==> src/rtl/conv_mac_stream.sv <==
// conv_mac_stream
// Streaming K-tap convolution engine. Each accepted window of TAPS samples
// is multiplied element-wise by the active coefficient bank. The products
// are summed at full precision and the sum is saturated to ACCW bits.
//
// Parameters:
//   DW     sample / coefficient width
//   TAPS   window size (1..16)
//   ACCW   result width (>= 2*DW)
//   SIGNED 0 = unsigned operands, 1 = two's-complement operands
//
// Ports:
//   clk          rising-edge clock
//   rst          synchronous active-low reset
//   coef_we      write coef_data into shadow slot coef_addr (>= TAPS ignored)
//   coef_addr    shadow slot index
//   coef_data    coefficient value
//   coef_commit  copy the whole shadow bank into the active bank
//   in_valid     window present on in_data
//   in_ready     engine advances this cycle (accepts a window)
//   in_data      sample i at bits [i*DW +: DW]
//   out_valid    result present on out_data
//   out_ready    downstream takes the result this cycle
//   out_data     saturated sum of products
//   out_ovf      out_data was clamped
//
// Pipeline: S1 products -> S2 adder-tree sum -> S3 saturated output.
// All stages share one advance enable, so a stalled output freezes the
// whole pipe and nothing is lost or duplicated.
module conv_mac_stream #(
  parameter int DW     = 8,
  parameter int TAPS   = 9,
  parameter int ACCW   = 32,
  parameter int SIGNED = 0
) (
  input  logic                                      clk,
  input  logic                                      rst,
  input  logic                                      coef_we,
  input  logic [((TAPS > 1) ? $clog2(TAPS) : 1)-1:0] coef_addr,
  input  logic [DW-1:0]                             coef_data,
  input  logic                                      coef_commit,
  input  logic                                      in_valid,
  output logic                                      in_ready,
  input  logic [TAPS*DW-1:0]                        in_data,
  output logic                                      out_valid,
  input  logic                                      out_ready,
  output logic [ACCW-1:0]                           out_data,
  output logic                                      out_ovf
);

  localparam int AW = (TAPS > 1) ? $clog2(TAPS) : 1;
  localparam int LG = (TAPS > 1) ? $clog2(TAPS) : 0;
  localparam int PW = 2 * DW;
  localparam int FW = PW + LG;
  localparam logic [AW:0] TAPS_W = TAPS[AW:0];

  logic [DW-1:0] shadow_reg [TAPS];
  logic [DW-1:0] active_reg [TAPS];

  logic          en;
  logic          s1_valid_reg;
  logic          s2_valid_reg;
  logic [PW-1:0] prod_next [TAPS];
  logic [PW-1:0] prod_reg  [TAPS];
  logic [FW-1:0] prod_ext  [TAPS];
  logic [FW-1:0] sum_next;
  logic [FW-1:0] sum_reg;
  logic [ACCW-1:0] sat_data;
  logic            sat_ovf;

  // Single advance enable for every stage; never depends on in_valid.
  assign en       = !out_valid || out_ready;
  assign in_ready = en;

  // Coefficient banks. The commit copies the shadow contents as they were
  // before this edge, so a simultaneous write lands only in the shadow.
  // A window accepted on the commit edge multiplies with the old active bank
  // because S1 samples active_reg before it updates.
  always_ff @(posedge clk) begin
    if (!rst) begin
      for (int i = 0; i < TAPS; i++) begin
        shadow_reg[i] <= '0;
        active_reg[i] <= '0;
      end
    end else begin
      if (coef_commit) begin
        for (int i = 0; i < TAPS; i++) begin
          active_reg[i] <= shadow_reg[i];
        end
      end
      if (coef_we && ({1'b0, coef_addr} < TAPS_W)) begin
        shadow_reg[coef_addr] <= coef_data;
      end
    end
  end

  // Multipliers: operands are extended to PW bits first. The low PW bits of
  // the product are identical for signed and unsigned interpretation, so one
  // PW x PW multiply serves both modes once the extension is right.
  genvar gi;
  generate
    for (gi = 0; gi < TAPS; gi++) begin : g_tap
      logic [DW-1:0] smp;
      logic [PW-1:0] smp_x;
      logic [PW-1:0] coef_x;
      assign smp = in_data[gi*DW +: DW];
      if (SIGNED != 0) begin : g_sext
        assign smp_x  = {{DW{smp[DW-1]}}, smp};
        assign coef_x = {{DW{active_reg[gi][DW-1]}}, active_reg[gi]};
      end else begin : g_zext
        assign smp_x  = {{DW{1'b0}}, smp};
        assign coef_x = {{DW{1'b0}}, active_reg[gi]};
      end
      assign prod_next[gi] = smp_x * coef_x;

      // Grow each product to full sum precision before accumulation.
      if (LG == 0) begin : g_noext
        assign prod_ext[gi] = prod_reg[gi];
      end else begin : g_ext
        assign prod_ext[gi] = {{LG{(SIGNED != 0) & prod_reg[gi][PW-1]}}, prod_reg[gi]};
      end
    end
  endgenerate

  always_comb begin
    sum_next = '0;
    for (int i = 0; i < TAPS; i++) begin
      sum_next = sum_next + prod_ext[i];
    end
  end

  // Saturation of the full-precision sum into ACCW bits.
  generate
    if (ACCW >= FW) begin : g_nosat
      if (ACCW == FW) begin : g_eq
        assign sat_data = sum_reg;
      end else begin : g_wide
        assign sat_data = {{(ACCW-FW){(SIGNED != 0) & sum_reg[FW-1]}}, sum_reg};
      end
      assign sat_ovf = 1'b0;
    end else if (SIGNED != 0) begin : g_ssat
      // Fits when every bit from ACCW-1 upward is a copy of the sign.
      logic [FW-ACCW:0] hi;
      assign hi       = sum_reg[FW-1:ACCW-1];
      assign sat_ovf  = !((&hi) || !(|hi));
      assign sat_data = !sat_ovf ? sum_reg[ACCW-1:0]
                      : (sum_reg[FW-1] ? {1'b1, {(ACCW-1){1'b0}}}
                                       : {1'b0, {(ACCW-1){1'b1}}});
    end else begin : g_usat
      assign sat_ovf  = |sum_reg[FW-1:ACCW];
      assign sat_data = sat_ovf ? {ACCW{1'b1}} : sum_reg[ACCW-1:0];
    end
  endgenerate

  // Datapath registers. They carry no reset because the valid bits
  // qualify them.
  always_ff @(posedge clk) begin
    if (en && in_valid) begin
      for (int i = 0; i < TAPS; i++) begin
        prod_reg[i] <= prod_next[i];
      end
    end
    if (en && s1_valid_reg) begin
      sum_reg <= sum_next;
    end
  end

  // Valid chain and output register. out_data only loads real results, so
  // it holds its value through bubbles and stalls.
  always_ff @(posedge clk) begin
    if (!rst) begin
      s1_valid_reg <= 1'b0;
      s2_valid_reg <= 1'b0;
      out_valid    <= 1'b0;
      out_data     <= '0;
      out_ovf      <= 1'b0;
    end else if (en) begin
      s1_valid_reg <= in_valid;
      s2_valid_reg <= s1_valid_reg;
      out_valid    <= s2_valid_reg;
      if (s2_valid_reg) begin
        out_data <= sat_data;
        out_ovf  <= sat_ovf;
      end
    end
  end

endmodule

==> config.mk <==
export PLATFORM = ihp-sg13g2
export DESIGN_NAME = conv_mac_stream
export DESIGN_NICKNAME = d
export VERILOG_FILES = /design/src/rtl/conv_mac_stream.sv
export SDC_FILE = /design/constraint.sdc
export NUM_CORES = 2
export LEC_CHECK = 0
export ABC_CLOCK_PERIOD_IN_PS = 7100
export BUFFER_PORTS_ARGS = -buffer_cell sg13g2_buf_4
export CAP_MARGIN = 20
export CORE_UTILIZATION = 25
export DETAILED_ROUTE_END_ITERATION = 16
export SLEW_MARGIN = 20
export SYNTH_ARGS = -nofsm -noshare
export SYNTH_HDL_FRONTEND = slang
export SYNTH_SLANG_ARGS = --single-unit
==> constraint.sdc <==
create_clock -name clk -period 7.1 [get_ports clk]
set_input_delay 0.71 -clock clk [delete_from_list [all_inputs] [get_ports clk]]
set_output_delay 0.71 -clock clk [all_outputs]
set_load 0.01 [all_outputs]
==> results.sh <==
export IMPL_status="completed"
export IMPL_cp_startpoint="in_data[18]"
export IMPL_fanout_violations=0
export IMPL_grt_pass1_vias=39300
export IMPL_min_period_over_period_pct=56.5
export IMPL_arrival_ns=4.20
export IMPL_grt_use_total_pct=6.03
export IMPL_cts_tree="done"
export IMPL_hold_violations=0
export IMPL_fillers=21200
export IMPL_layoutNonFillerInstCount=6692
export IMPL_required_ns=7.29
export IMPL_clock_skew_ns=0.0142
export IMPL_cts_hold_buf=0
export IMPL_synth_xor_area_share_pct=19.6
export IMPL_synth_cell_type_count=38
export IMPL_drive_gt1_share_pct=2.84
export IMPL_route_metal3_wl_um=80200
export IMPL_place_congestion=0.480
export IMPL_core_area_um2=303000
export IMPL_critPathLaunchType="primary input"
export IMPL_die_x_um=588
export IMPL_synth_cells=6579
export IMPL_initial_utilization_pct=25.2
export IMPL_r2r_cells=19
export IMPL_synth_comb_area_leader="simple AND/OR/NAND/NOR gates"
export IMPL_tns_ns=0
export IMPL_tightest_slew_ns=1.04
export IMPL_largest_reg_flops=144
export IMPL_area_growth_pct=3.96
export IMPL_postRouteAntennaNets=0
export IMPL_cts_made_buffers=51
export IMPL_num_tap_cells=0
export IMPL_syn_area_um2=76500
export IMPL_antenna_found_initial=0
export IMPL_final_seq_area_um2=16200
export IMPL_io_pins=125
export IMPL_route_metal4_wl_um=5050
export IMPL_chipHeight_um=588
export IMPL_cts_buffer_depth=3
export IMPL_wl_per_cell_um=25.0
export IMPL_yosys_area_share_simple_pct=29.5
export IMPL_vias=40800
export IMPL_rows=145
export IMPL_period_needed_ns=4.01
export IMPL_drc_errors=0
export IMPL_hp_class="flip-flop to flip-flop"
export IMPL_cts_root_buf="buf_16"
export IMPL_timing_hold_ws_ns=0.286
export IMPL_wl_um=167000
export IMPL_critPathKind="primary input to flip-flop"
export IMPL_clkSinkCount=331
export IMPL_avgViaCountPerCell=6.09
export IMPL_clkSlewWorstSetupHoldPaths_ns=0.03
export IMPL_dp_hpwl_um=140000
export IMPL_postCtsSetupBuffers=0
export IMPL_multiInputGateArea_um2=53200
export IMPL_rsz0062_at_grt="false"
export IMPL_critPathMaxFanout=8
export IMPL_maxSlewViolCount=0
export IMPL_crit_path_end="prod_reg[0][46]$_DFFE_PP_"
export IMPL_ys_flop_type="dfrbpq_1"
export IMPL_muxShareOfSynthArea_pct=1.19
export IMPL_seq_area_frac_synth_pct=21.2
export IMPL_yosys_warnings=2
export IMPL_ir_drop_uv=2900
export IMPL_grt_overflow_total=0
export IMPL_antenna_cells=0
export IMPL_synth_compound_area_share_pct=19.2
export IMPL_insertion_delay_ns=0.30
export IMPL_h_tree_depth=3
export IMPL_final_cell_mix="nand2_1 (1234), xnor2_1 (779), o21ai_1 (739)"
export IMPL_final_net_count=6776
export IMPL_drtIter0Drc=2226
export IMPL_ff2ff_setup_slack_ns=3.36
export IMPL_post_cts_resized=0
export IMPL_synth_seq_cells=331
export IMPL_drt_pass1_iter_count=5
export IMPL_dp_cells=6633
export IMPL_cap_violations=0
export IMPL_setup_viol=0
export IMPL_grt_pass1_wl_um=256000
export IMPL_io_buffers=111
export IMPL_slew_headroom_pct=58.3
export IMPL_fmax_mhz=249
export IMPL_grt_max_degree=9
export IMPL_die_area_um2=346000
export IMPL_end_kind="flip-flop"
export IMPL_r2r_start="active_reg[0][18]$_SDFFCE_PN0P_"
export IMPL_r2r_end="prod_reg[0][46]$_DFFE_PP_"
export IMPL_wl_metal2_um=81600
export IMPL_layout_commonest_cell="nand2_1"
export IMPL_leakagePower_nw=14200
export IMPL_power_density_nw_per_um2=62.0
export IMPL_syn_area_per_cell_um2=11.6
## cells in the mapped netlist (all sizes together), types with 23 or more instances
| library cell | count | area share, % |
|---|---|---|
| dfrbpq | 331 | 21 |
| o21ai | 739 | 8.8 |
| nand3b | 37 | 0.61 |
| a221oi | 76 | 1.4 |
| buf | 752 | 8.2 |
| nand4 | 66 | 0.94 |
| or2 | 142 | 1.7 |
| nor3 | 92 | 1.1 |
| nand2b | 204 | 2.4 |
| nor2 | 452 | 4.3 |
| a22oi | 125 | 1.8 |
| nand3 | 138 | 1.6 |
| nand2 | 1242 | 12 |
| and2 | 185 | 2.2 |
| xor2 | 256 | 4.9 |
| mux2 | 48 | 1.1 |
| inv | 154 | 1.1 |
| xnor2 | 779 | 15 |
| nor4 | 23 | 0.34 |
| and3 | 25 | 0.41 |
| a21oi | 448 | 5.3 |
| a21o | 114 | 1.9 |
| nor2b | 105 | 1.2 |
## metrics by stage
stage | setup WS (ns) | power (mW) | util [%] | area, um^2
2_1_floorplan | 3.74 | 2.99 | - | 79000
3_3_place_gp | 2.90 | 3.12 | 25.4 | 76900
3_5_place_dp | 2.86 | 3.13 | 25.4 | 76900
4_1_cts | 3.24 | 4.93 | 26.2 | 79500
5_1_grt | 2.87 | 5.07 | 26.2 | 79500
6_report | 3.09 | 4.93 | 26.2 | 79500
## how the worst min path moves through the flow
stage	startpoint	endpoint	slack (ns)	cells after the start
finish	shadow_reg[7][7]$_SDFFCE_PN0P_	active_reg[0][63]$_SDFFCE_PN0P_	0.29	2
global route	sum_reg[3]$_DFFE_PP_	sum_reg[3]$_DFFE_PP_	0.30	2
CTS	sum_reg[10]$_DFFE_PP_	sum_reg[10]$_DFFE_PP_	0.28	2
detailed placement	sum_reg[10]$_DFFE_PP_	sum_reg[10]$_DFFE_PP_	0.28	2
global placement	sum_reg[2]$_DFFE_PP_	sum_reg[2]$_DFFE_PP_	0.28	2
floorplan	sum_reg[3]$_DFFE_PP_	sum_reg[3]$_DFFE_PP_	0.26	2
## layer usage
metal   up-vias  GRT usage (%)  share of wire [%]
Metal5        -              0              0.072
Metal4       14          0.118                3.0
Metal3      981           10.7                 48
Metal2    18200           13.5                 49
Metal1    21500              -                  -
## where the power goes
| part | total (mW) | switching, mW | internal [mW] |
|---|---|---|---|
| clock network | 1.82 | 0.626 | 1.18 |
| logic | 0.487 | 0.313 | 0.173 |
| registers | 2.63 | 0.0335 | 2.59 |
## worst max-delay path, cell delays in order
cell      delay [ns]
buf_4           0.09
buf_1           0.17
buf_1           0.21
nand2_1         0.19
mux2_1          0.16
o21ai_1         0.19
a22oi_1         0.14
and3_1          0.13
nor4_2          0.29
o21ai_1         0.14
a21oi_1         0.12
a221oi_1        0.11
a221oi_1        0.44
nand2_1         0.13
a221oi_1        0.24
o21ai_1         0.16
nand4_1         0.10
nand3_1         0.14
nor3_2          0.14
xnor2_1         0.12
mux2_1          0.10
## area by class of cell
type	instances	share of cell area (%)
timing repair buffer	464	5.25
clock inverter	1	0.00912
multi-input combinational	5340	66.9
inverter	154	1.05
tie	344	3.14
sequential	331	20.4
clock buffer	58	3.28
## cell families after synthesis
| family | after synthesis |
|---|---|
| compound gates | 1502 |
| xor+xnor | 1035 |
| mux | 49 |
| simple gates | 2754 |
| other cells | 2 |
| flops | 331 |
| buf+inv | 906 |
No activity file was read; power rests on OpenSTA's default activity.
